`src/rtl/sram_port_arbiter.sv`:
```
// Two-master round-robin arbiter in front of one SRAM port, with a one-stage
// read-response pipeline that tags data and range errors back to the issuing master.
module sram_port_arbiter #(
    parameter int DATAWIDTH = 32,
    parameter int ADDRWIDTH = 12
) (
    input  logic                 clk,
    input  logic                 rst,

    input  logic                 m0_req,
    output logic                 m0_gnt,
    input  logic [31:0]          m0_addr,
    input  logic                 m0_we,
    input  logic [3:0]           m0_be,
    input  logic [DATAWIDTH-1:0] m0_wdata,
    output logic                 m0_rvalid,
    output logic [DATAWIDTH-1:0] m0_rdata,
    output logic                 m0_err,

    input  logic                 m1_req,
    output logic                 m1_gnt,
    input  logic [31:0]          m1_addr,
    input  logic                 m1_we,
    input  logic [3:0]           m1_be,
    input  logic [DATAWIDTH-1:0] m1_wdata,
    output logic                 m1_rvalid,
    output logic [DATAWIDTH-1:0] m1_rdata,
    output logic                 m1_err,

    output logic [ADDRWIDTH-1:0] sram_addr,
    output logic                 sram_we,
    output logic [3:0]           sram_be,
    output logic [DATAWIDTH-1:0] sram_d,
    input  logic [DATAWIDTH-1:0] sram_q
);

    // last_grant = 1 means m1 won the most recent handshake
    logic                 last_grant;
    logic                 gnt0;
    logic                 gnt1;
    logic                 any_gnt;
    logic                 sel;

    logic                 oor0;
    logic                 oor1;

    logic [31:0]          sel_addr;
    logic                 sel_we;
    logic [3:0]           sel_be;
    logic [DATAWIDTH-1:0] sel_wdata;
    logic                 sel_oor;

    logic                 resp_valid;
    logic                 resp_owner;
    logic                 resp_read;
    logic                 resp_err;

    logic                 rv0;
    logic                 rv1;
    logic                 unused_addr_bits;

    assign oor0 = |m0_addr[31:ADDRWIDTH+2];
    assign oor1 = |m1_addr[31:ADDRWIDTH+2];

    always_comb begin
        gnt0 = m0_req & (~m1_req | last_grant);
        gnt1 = m1_req & (~m0_req | ~last_grant);
    end

    assign any_gnt = gnt0 | gnt1;
    assign m0_gnt  = gnt0;
    assign m1_gnt  = gnt1;

    // With no grant the mux stays on the last winner so sram_addr does not toggle
    assign sel = any_gnt ? gnt1 : last_grant;

    always_comb begin
        sel_addr  = m0_addr;
        sel_we    = m0_we;
        sel_be    = m0_be;
        sel_wdata = m0_wdata;
        sel_oor   = oor0;
        if (sel) begin
            sel_addr  = m1_addr;
            sel_we    = m1_we;
            sel_be    = m1_be;
            sel_wdata = m1_wdata;
            sel_oor   = oor1;
        end
    end

    assign sram_addr = sel_addr[ADDRWIDTH+1:2];
    assign sram_we   = any_gnt & sel_we & ~sel_oor;
    assign sram_be   = any_gnt ? sel_be : 4'b0000;
    assign sram_d    = sel_wdata;

    always_ff @(posedge clk or posedge rst) begin
        if (rst) begin
            last_grant <= 1'b1;
            resp_valid <= 1'b0;
            resp_owner <= 1'b0;
            resp_read  <= 1'b0;
            resp_err   <= 1'b0;
        end else begin
            if (any_gnt) begin
                last_grant <= gnt1;
            end
            // In-range writes complete silently; everything else gets a response slot
            resp_valid <= any_gnt & (~sel_we | sel_oor);
            resp_owner <= sel;
            resp_read  <= ~sel_we;
            resp_err   <= sel_oor;
        end
    end

    assign rv0 = resp_valid & resp_read & ~resp_owner;
    assign rv1 = resp_valid & resp_read &  resp_owner;

    assign m0_rvalid = rv0;
    assign m1_rvalid = rv1;
    assign m0_rdata  = (rv0 & ~resp_err) ? sram_q : '0;
    assign m1_rdata  = (rv1 & ~resp_err) ? sram_q : '0;
    assign m0_err    = resp_valid & resp_err & ~resp_owner;
    assign m1_err    = resp_valid & resp_err &  resp_owner;

    assign unused_addr_bits = ^{m0_addr[1:0], m1_addr[1:0], sel_addr[1:0]};

endmodule
```
`config.mk`:
```
export PLATFORM = asap7
export DESIGN_NAME = sram_port_arbiter
export DESIGN_NICKNAME = d
export VERILOG_FILES = /design/src/rtl/sram_port_arbiter.sv
export SDC_FILE = /design/constraint.sdc
export NUM_CORES = 1
export LEC_CHECK = 0
export BUFFER_PORTS_ARGS = -buffer_cell BUFx2_ASAP7_75t_R
export CORE_ASPECT_RATIO = 1.75
export CORE_MARGIN = 1.2
export CORE_UTILIZATION = 30
export CORNER = BC
export CTS_CLUSTER_SIZE = 25
export DETAILED_ROUTE_END_ITERATION = 16
export PLACE_DENSITY = 0.84
export SYNTH_ARGS = -nofsm -noshare
export SYNTH_HDL_FRONTEND = slang
export SYNTH_SLANG_ARGS = --single-unit
```
`constraint.sdc`:
```
# times in ps, capacitances in fF
create_clock -name clk -period 206 [get_ports clk]
set_clock_uncertainty 15 [all_clocks]
set_input_delay 10.3 -clock clk [delete_from_list [all_inputs] [get_ports clk]]
set_output_delay 10.3 -clock clk [all_outputs]
set_load 0.5 [all_outputs]
```
==> impl_results.md, run 1 <==
- Status: finished with violations
- Failing checks: setup timing
- NumNets Final: about 700
- HP Class: in2reg
- Clock Latency Late Sink: approximately 33 ps
- Fin worst setup slack: -20.3 ps
- Slew Limit Fails: 0
- #FFs+latches synth: 5
- Clk root buf: BUFx4
- Die height: approximately 14 um
- Die X: 8.77 um
- CP Data Arrival Time: between 200 and 250 ps
- Post-synth ARST share: 100%
- Row count: 40
- Yosys top cell area share: between 20 and 30%
- Routed len/inst: between 1.5 and 2 um
- VDD IR max: about 2.5 mV
- Initial Util: a little under a third
- Final Util: slightly below 70%
- Post-Layout Inst Area: between 40 and 50 um^2
- Seq/Total Area, Yosys: a little under 9%
- Min cycle time layout: 226 ps
- Top-level I/O count: roughly 290
- TritonCTS Buffers: 3
- Buffers added on ports: 288
- Vias in the first global route: around 3,600
- Avg Vias per Cell: roughly 5.7
- Clock slew at reported path FFs: 8 ps
- TritonRoute pass-1 iters: 3
- First-pass GRT wire length: 1720 um
- Crit path max fanout: 22
- DR DRC count: 0
- Max-cap violations: 0
- ANT nets after route: 0
- Layout cell share with drive strength beyond 1: roughly three quarters
- Final setup viols: 45
- Detailed Place HPWL: ~1000 um
- Endpoint class of the critical path: primary output
- Max Fclk: roughly 4400 MHz
- Total power: about 0.43 mW
- Final number of hold-violating endpoints: 0
- WS Path Type: reg2out
- Worst hold margin: approximately 5.4 ps
- Area contributors post-synth: AND2x2, AND3x1, AO21x1, DFFASRHQNx1, BUFx2
- Largest net degree at the start of global routing: 33
- Routed vias: 3,484
- Slew HR: about nine tenths
- GRT Total Usage: approximately 11%
- Startpoint types: register
- RSZ-0062 raised after global routing: yes
- Syn Inst Count: approximately 220
- Tcrit/Tclk final: 110%
- Main synth FF type: DFFASRHQNx1
- Cell Area, Placed: approximately 44 um^2
- Total power density per cell area: just over 9000 nW/um^2
- Sequential cell area: 1.90 um^2
- Post-synthesis cell type count: 22
- Final WL: roughly 1200 um
- Synth area leader: AND2x2
- Die Area: about 120 um^2
- GP Congestion: approximately 0.58
- P_leak: approximately 33 nW
- Syn avg cell area: 0.0950 um^2
- Post-synth top cells: AND2x2, AND3x1, AO21x1
- Clock buffer depth: 2
- Area Overhead vs Synth: 123%
- Layout fillers: about 370
- Starting DRT DRC Count: 31
- Synth Warn #: 1
- Synthesized area: ~21 um^2
- Multi-input gate area: between 15 and 20 um^2
- CTS HTree Levels: 1
- Setup TNS Final: -719 ps
- Worst-Margin Slew: between 30 and 40 ps
- Critical Path RT: 181 ps
- CTS tree: built
- Total grt overflow: 0
- CORE AREA: ~68 um^2
- Sink Count: 5
- N_diodes: 0
- Most frequent cell after synthesis: AND2x2
-- cells by family (layout without fill, tap and decap cells) --
| kind of cell | count (synthesis) | count (layout) | share of synthesized area, % |
|---|---|---|---|
| flip-flops | 5 | 5 | 8.90 |
| AND/OR/NAND/NOR | 136 | 136 | 57.6 |
| other | 1 | 5 | 0.205 |
| AO/OA/AOI/OAI | 54 | 54 | 23.2 |
| buffers and inverters | 28 | 334 | 10.1 |
-- sequential cells by signal, summed over array words and instances, names as in the netlist --
| name | cells |
|---|---|
| resp_valid | 1 |
| resp_err | 1 |
| resp_read | 1 |
| resp_owner | 1 |
| last_grant | 1 |
-- final timing paths --
| kind | start | endpoint | slack, ps | cells after the start |
|---|---|---|---|---|
| worst max-delay path | last_grant | sram_d[19] | -20 | 7 |
| worst min-delay path | m1_we | resp_read | 5 | 5 |
| worst max register to register | last_grant | resp_valid | 14 | 8 |
| worst min register to register | last_grant | resp_owner | 78 | 4 |
| max in group asynchronous | rst | last_grant | 147 | 6 |
| min in group asynchronous | rst | resp_err | 9 | 6 |
-- per-stage QoR --
step           setup WS (ps)  instances
6_report               -20.3        614
2_1_floorplan           21.8        228
3_5_place_dp            14.7        585
5_1_grt                -22.2        614
3_3_place_gp            16.6        585
4_1_cts                -18.1        613
-- worst max-delay path: stages (launching register included) --
cell	delay (ps)
DFFASRHQNx1	44
BUFx3	20
OR2x6	21
BUFx6f	16
BUFx12f	15
AND3x1	15
AO21x1	16
BUFx2	13
-- power by group --
group | leakage [nW] | internal (mW) | switching, mW | total [mW]
registers | 0.612 | 0.0359 | 0.00279 | 0.0387
logic | 31.9 | 0.210 | 0.125 | 0.335
clock network | 0.272 | 0.0406 | 0.0149 | 0.0555
total | 32.8 | 0.286 | 0.143 | 0.429
-- layout make-up --
type	count	area share (%)
clock buffer	4	0.799
inverter	6	0.553
multi-input combinational	190	36.6
sequential	5	4.00
tap	80	4.92
tie	5	0.461
timing repair buffer	324	52.6
-- routing by layer --
layer / global-route usage [%] / wire length, um
M5: 5.97 / 118
M3: 20.7 / 479
M6: 0 / 0
M4: 9.58 / 240
M7: 0 / 0
M2: 19.1 / 336
-- cell usage in the layout (no fill, tap or decap) --
cell type	Yosys	routed
AO21x2	1	1
NOR2x1	2	2
BUFx6f	1	8
OR4x1	6	6
AND3x1	47	46
BUFx2	19	302
OR3x1	7	7
AOI21x1	2	2
BUFx5	0	1
BUFx3	1	11
AO21x1	45	45
OA21x2	2	2
BUFx4	0	3
TIEHIx1	1	5
INVx1	6	6
BUFx12f	1	3
DFFASRHQNx1	5	5
AO32x1	4	4
AND3x4	0	1
NAND2x2	1	2
AND2x2	68	68
NOR3x1	1	1
OR2x6	1	1
OR5x1	2	2
-- repair_timing --
action                     in CTS  in global routing
setup buffers                   8                  0
setup endpoints to repair     103                 53
cloned                          4                  1
hold buffers                   12                  0
pin swaps                       3                 19
resized for setup              19                  2
hold endpoints to repair        7                  0
No activity file was read; power rests on OpenSTA's default activity.
==> run 2: changes to the inputs <==
MAX_ROUTING_LAYER = M5   (was default)
clock period = 240 ps   (was 206 ps; I/O delays follow)
==> impl_results.md, run 2 (synthesis results as in run 1) <==
- Starting DRT DRC Count: 32
- Slew HR: between 80% and 90%
- Worst path max stage delay: between 40 and 50 ps
- DR DRC count: 0
- Tcrit/Tclk final: between 90% and 100%
- Detailed Place HPWL: between 1000 and 1500 um
- Worst hold margin: roughly 1.5 ps
- Crit path max fanout: 44
- CORE AREA: approximately 68 um^2
- Slowest CP cell: DFFASRHQNx1
- Total power: 0.343 mW
- Layout cell share with drive strength beyond 1: 74.4%
- Fin worst setup slack: roughly 7.3 ps
- Dpl cells: between 500 and 600
- Endpoint class of the critical path: primary output
- TritonRoute pass-1 iters: 3
- Final WL: between 1000 and 1500 um
- Commonest non-fill, non-tap cell in the layout: BUFx2
- Total power density per cell area: 7590 nW/um^2
- Largest net degree at the start of global routing: 45
- ANT nets after route: 0
- Total grt overflow: 0
- Final number of hold-violating endpoints: 0
- Status: finished clean
- Clock slew at reported path FFs: around 8.3 ps
- Post-route insts no fill: approximately 600
- Post-Layout Inst Area: ~45 um^2
- Setup TNS Final: 0 ps
- CP Cell Sequence: BUFx3 -> OR2x6 -> BUFx6f -> AND3x1 -> AO21x1 -> BUFx2
- Min cycle time layout: between 200 and 250 ps
- Layout fillers: a little over 400
- HP Class: in2reg
- First-pass GRT wire length: around 1600 um
- CP Data Arrival Time: just over 200 ps
- Most frequent cells in the layout: BUFx2, AND2x2, AND3x1
- Avg Vias per Cell: roughly 5.7
- RSZ-0062 raised after global routing: no
- NumNets Final: slightly below 700
- Clk root buf: BUFx4
- CTS HTree Levels: 1
- Clock buffer depth: 2
- TritonCTS Buffers: 3
- VDD IR max: roughly 2.2 mV
- Pre-CTS WS: roughly 35 ps
- Max-cap violations: 0
- WS Path Type: reg2out
- Area Overhead vs Synth: 113%
- Vias in the first global route: ~3,300
- Startpoint types: register
- Row count: 40
- P_leak: between 30 and 40 nW
- Max Fclk: 4300 MHz
- Sink Count: 5
- Die Area: 119 um^2
- Cell Area, Placed: around 44 um^2
- Slew Limit Fails: 0
- GP Congestion: ~0.63
- Worst-Margin Slew: approximately 58 ps
- GRT Total Usage: 14.1%
- Final Util: between 60 and 70%
- Buffers added on ports: 288
- Top-level I/O count: between 200 and 300
- Final setup viols: 0
- Routed vias: between 3,000 and 4,000
- Initial Util: between 30% and 40%
- Clock Latency Late Sink: 33 ps
- Die X: 8.77 um
- N_diodes: 0
- Die height: between 10 and 15 um
- Routed len/inst: 1.90 um
- CTS tree: built
- Critical Path RT: 213 ps
[run 2: cell types whose count changed in the layout (fill, tap and decap cells not counted), sizes merged]
cell / delta
BUF: -15
[run 2: worst paths after layout]
check,from,end,slack (ps),cells after the start
worst min register to register,last_grant,resp_owner,69,3
min in group asynchronous,rst,resp_owner,11,6
worst max register to register,last_grant,resp_valid,43,6
max in group asynchronous,rst,last_grant,180,6
worst max-delay path,last_grant,sram_d[14],7,6
worst min-delay path,m0_req,resp_valid,1,3
[run 2: repair_timing]
item                                    4_1_cts  5_1_grt
setup buffers                                 0        3
endpoints found under the setup margin       21       26
hold endpoints to repair                      7        0
hold buffers                                 11        0
gates resized for setup                       4        4
[run 2: final cells by class]
class	count	area, um^2	area share [%]
repair buffers	309	23.0	50.7
well taps	80	2.33	5.15
clock buffers	4	0.379	0.838
tie cells	5	0.219	0.483
inverters	6	0.262	0.580
flip-flops and latches	5	1.90	4.19
multi-input cells	190	17.2	38.0
[run 2: worst max-delay path: cells and delay by family (launching register included)]
kind	cells	cell delay (ps)
buffers and inverters	3	55
DFF	1	45
and+or+nand+nor	2	43
AOI/OAI and AO/OA	1	15
[run 2: metal layers]
layer,share of wire [%],track usage (%),routed length [um]
M2,32,21.5,365
M3,39,19.0,445
M4,18,7.05,203
M5,11,6.07,125
M6,0,-,0
M7,0,-,0
[run 2: power by group]
group          switching (mW)  internal [mW]
clock                  0.0128         0.0349
combinational           0.100          0.161
sequential            0.00326         0.0308
total                   0.116          0.227
==> run 3: changes to the inputs <==
CORE_UTILIZATION = 27   (was 30)
PLACE_DENSITY = 0.8   (was 0.84)
clock period = 210 ps   (was 240 ps; I/O delays follow)
==> impl_results.md, run 3 (synthesis results as in run 1) <==
- Status: finished with violations
- Failing checks: setup timing
- Die height: about 14 um
- Commonest non-fill, non-tap cell in the layout: BUFx2
- Post-route insts no fill: around 610
- Total grt overflow: 0
- Routed vias: between 3,000 and 4,000
- Slew HR: 87.4%
- TritonRoute pass-1 iters: 4
- Die Area: between 100 and 150 um^2
- Tcrit/Tclk final: 107%
- WS Path Type: reg2out
- P_leak: around 32 nW
- Endpoint class of the critical path: primary output
- Worst Min Path Start: m1_we
- Fin worst setup slack: -15.5 ps
- Sink Count: 5
- Die X: 9.11 um
- Dpl cells: around 590
- Total power density per cell area: approximately 8900 nW/um^2
- Worst Hold Path Cells: 5
- Setup TNS Final: -427 ps
- Most frequent cells in the layout: BUFx2, AND2x2, AND3x1
- Min cycle time layout: roughly 230 ps
- Pre-CTS WS: between 10 and 15 ps
- Worst hold margin: roughly 4.4 ps
- TritonCTS Buffers: 3
- GRT Total Usage: a little over an eighth
- R2R Setup Slk: 22 ps
- HP Class: in2reg
- Routed len/inst: ~2 um
- CTS HTree Levels: 1
- Cell Area, Placed: ~44 um^2
- Clk root buf: BUFx4
- Worst hold path endpoint: resp_read
- Worst r2r src: last_grant
- DR DRC count: 0
- Layout cell share with drive strength beyond 1: 74.9%
- Slew Limit Fails: 0
- Max Fclk: 4430 MHz
- Reg2reg end: resp_valid
- ANT nets after route: 0
- Vias in the first global route: 3,568
- Starting DRT DRC Count: 43
- Startpoint types: register
- Row count: 42
- Final WL: 1210 um
- Area Overhead vs Synth: 120%
- Initial Util: roughly 28%
- Critical Path RT: roughly 180 ps
- CORE AREA: ~75 um^2
- Final number of hold-violating endpoints: 0
- Post-Layout Inst Area: roughly 47 um^2
- Largest net degree at the start of global routing: 33
- Cell count of the worst reg-to-reg path: 7
- Max-cap violations: 0
- Crit path max fanout: 7
- CP Data Arrival Time: about 200 ps
- Top-level I/O count: roughly 300
- Critical path origin: last_grant
- Avg Vias per Cell: 5.79
- CTS tree: built
- N_diodes: 0
- Worst-Margin Slew: 40.4 ps
- GP Congestion: approximately 0.65
- Final setup viols: 44
- Buffers added on ports: 288
- Clock buffer depth: 2
- Detailed Place HPWL: between 1000 and 1500 um
- Clock slew at reported path FFs: just under 9 ps
- Layout fillers: 423
- First-pass GRT wire length: about 1700 um
- VDD IR max: ~2.4 mV
- Clock Latency Late Sink: around 34 ps
- RSZ-0062 raised after global routing: yes
- NumNets Final: 705
## run 3: final cells by class
type | instances | area, um^2 | area share, %
repair buffers | 319 | 24.2 | 51.8
multi-input cells | 191 | 17.4 | 37.1
well taps | 84 | 2.45 | 5.24
flip-flops and latches | 5 | 1.90 | 4.05
clock buffers | 4 | 0.379 | 0.811
inverters | 6 | 0.262 | 0.561
tie cells | 5 | 0.219 | 0.468
## run 3: metrics by stage
step                      util [%]  power, mW
final                         62.1      0.415
after global routing          62.1      0.432
after CTS                     60.5      0.395
after detailed placement      58.3      0.328
after global placement        58.3      0.326
after floorplan                  -      0.180
## run 3: worst max path at each step
stage / to / cells after the start
finish: sram_we / 7
detailed placement: sram_we / 7
floorplan: sram_addr[4] / 5
global route: sram_we / 7
global placement: sram_d[11] / 6
CTS: sram_d[11] / 5
## run 3: per-layer routing
metal / part of all wire (%) / GRT usage [%] / up-vias / routed length [um]
M2: 28 / 18.4 / 1615 / 336
M4: 21 / 7.36 / 129 / 248
M6: 0 / - / 0 / 0
M3: 40 / 19.0 / 426 / 481
M5: 12 / 5.97 / 0 / 141
M7: 0 / - / - / 0
M1: - / - / 1385 / -
## run 3: timing repair
action                                  4_1_cts  5_1_grt
pin swaps                                     0        6
endpoints found under the setup margin      107       80
hold buffers                                 12        0
hold endpoints to repair                      7        0
resized for setup                             2       22
gates cloned                                  0        4
setup buffers                                 4        4
## run 3: where the power goes
group / internal [mW] / switching, mW
Clock: 0.0399 / 0.0161
Combinational: 0.200 / 0.122
Sequential: 0.0352 / 0.00265
Total: 0.275 / 0.140
## run 3: critical path, cell delays in order, from the launching register on
cell,delay (ps)
DFFASRHQNx1,42
BUFx3,19
OR2x6,23
AO21x1,16
OR3x1,22
AO21x2,20
AOI21x1,9
BUFx3,13
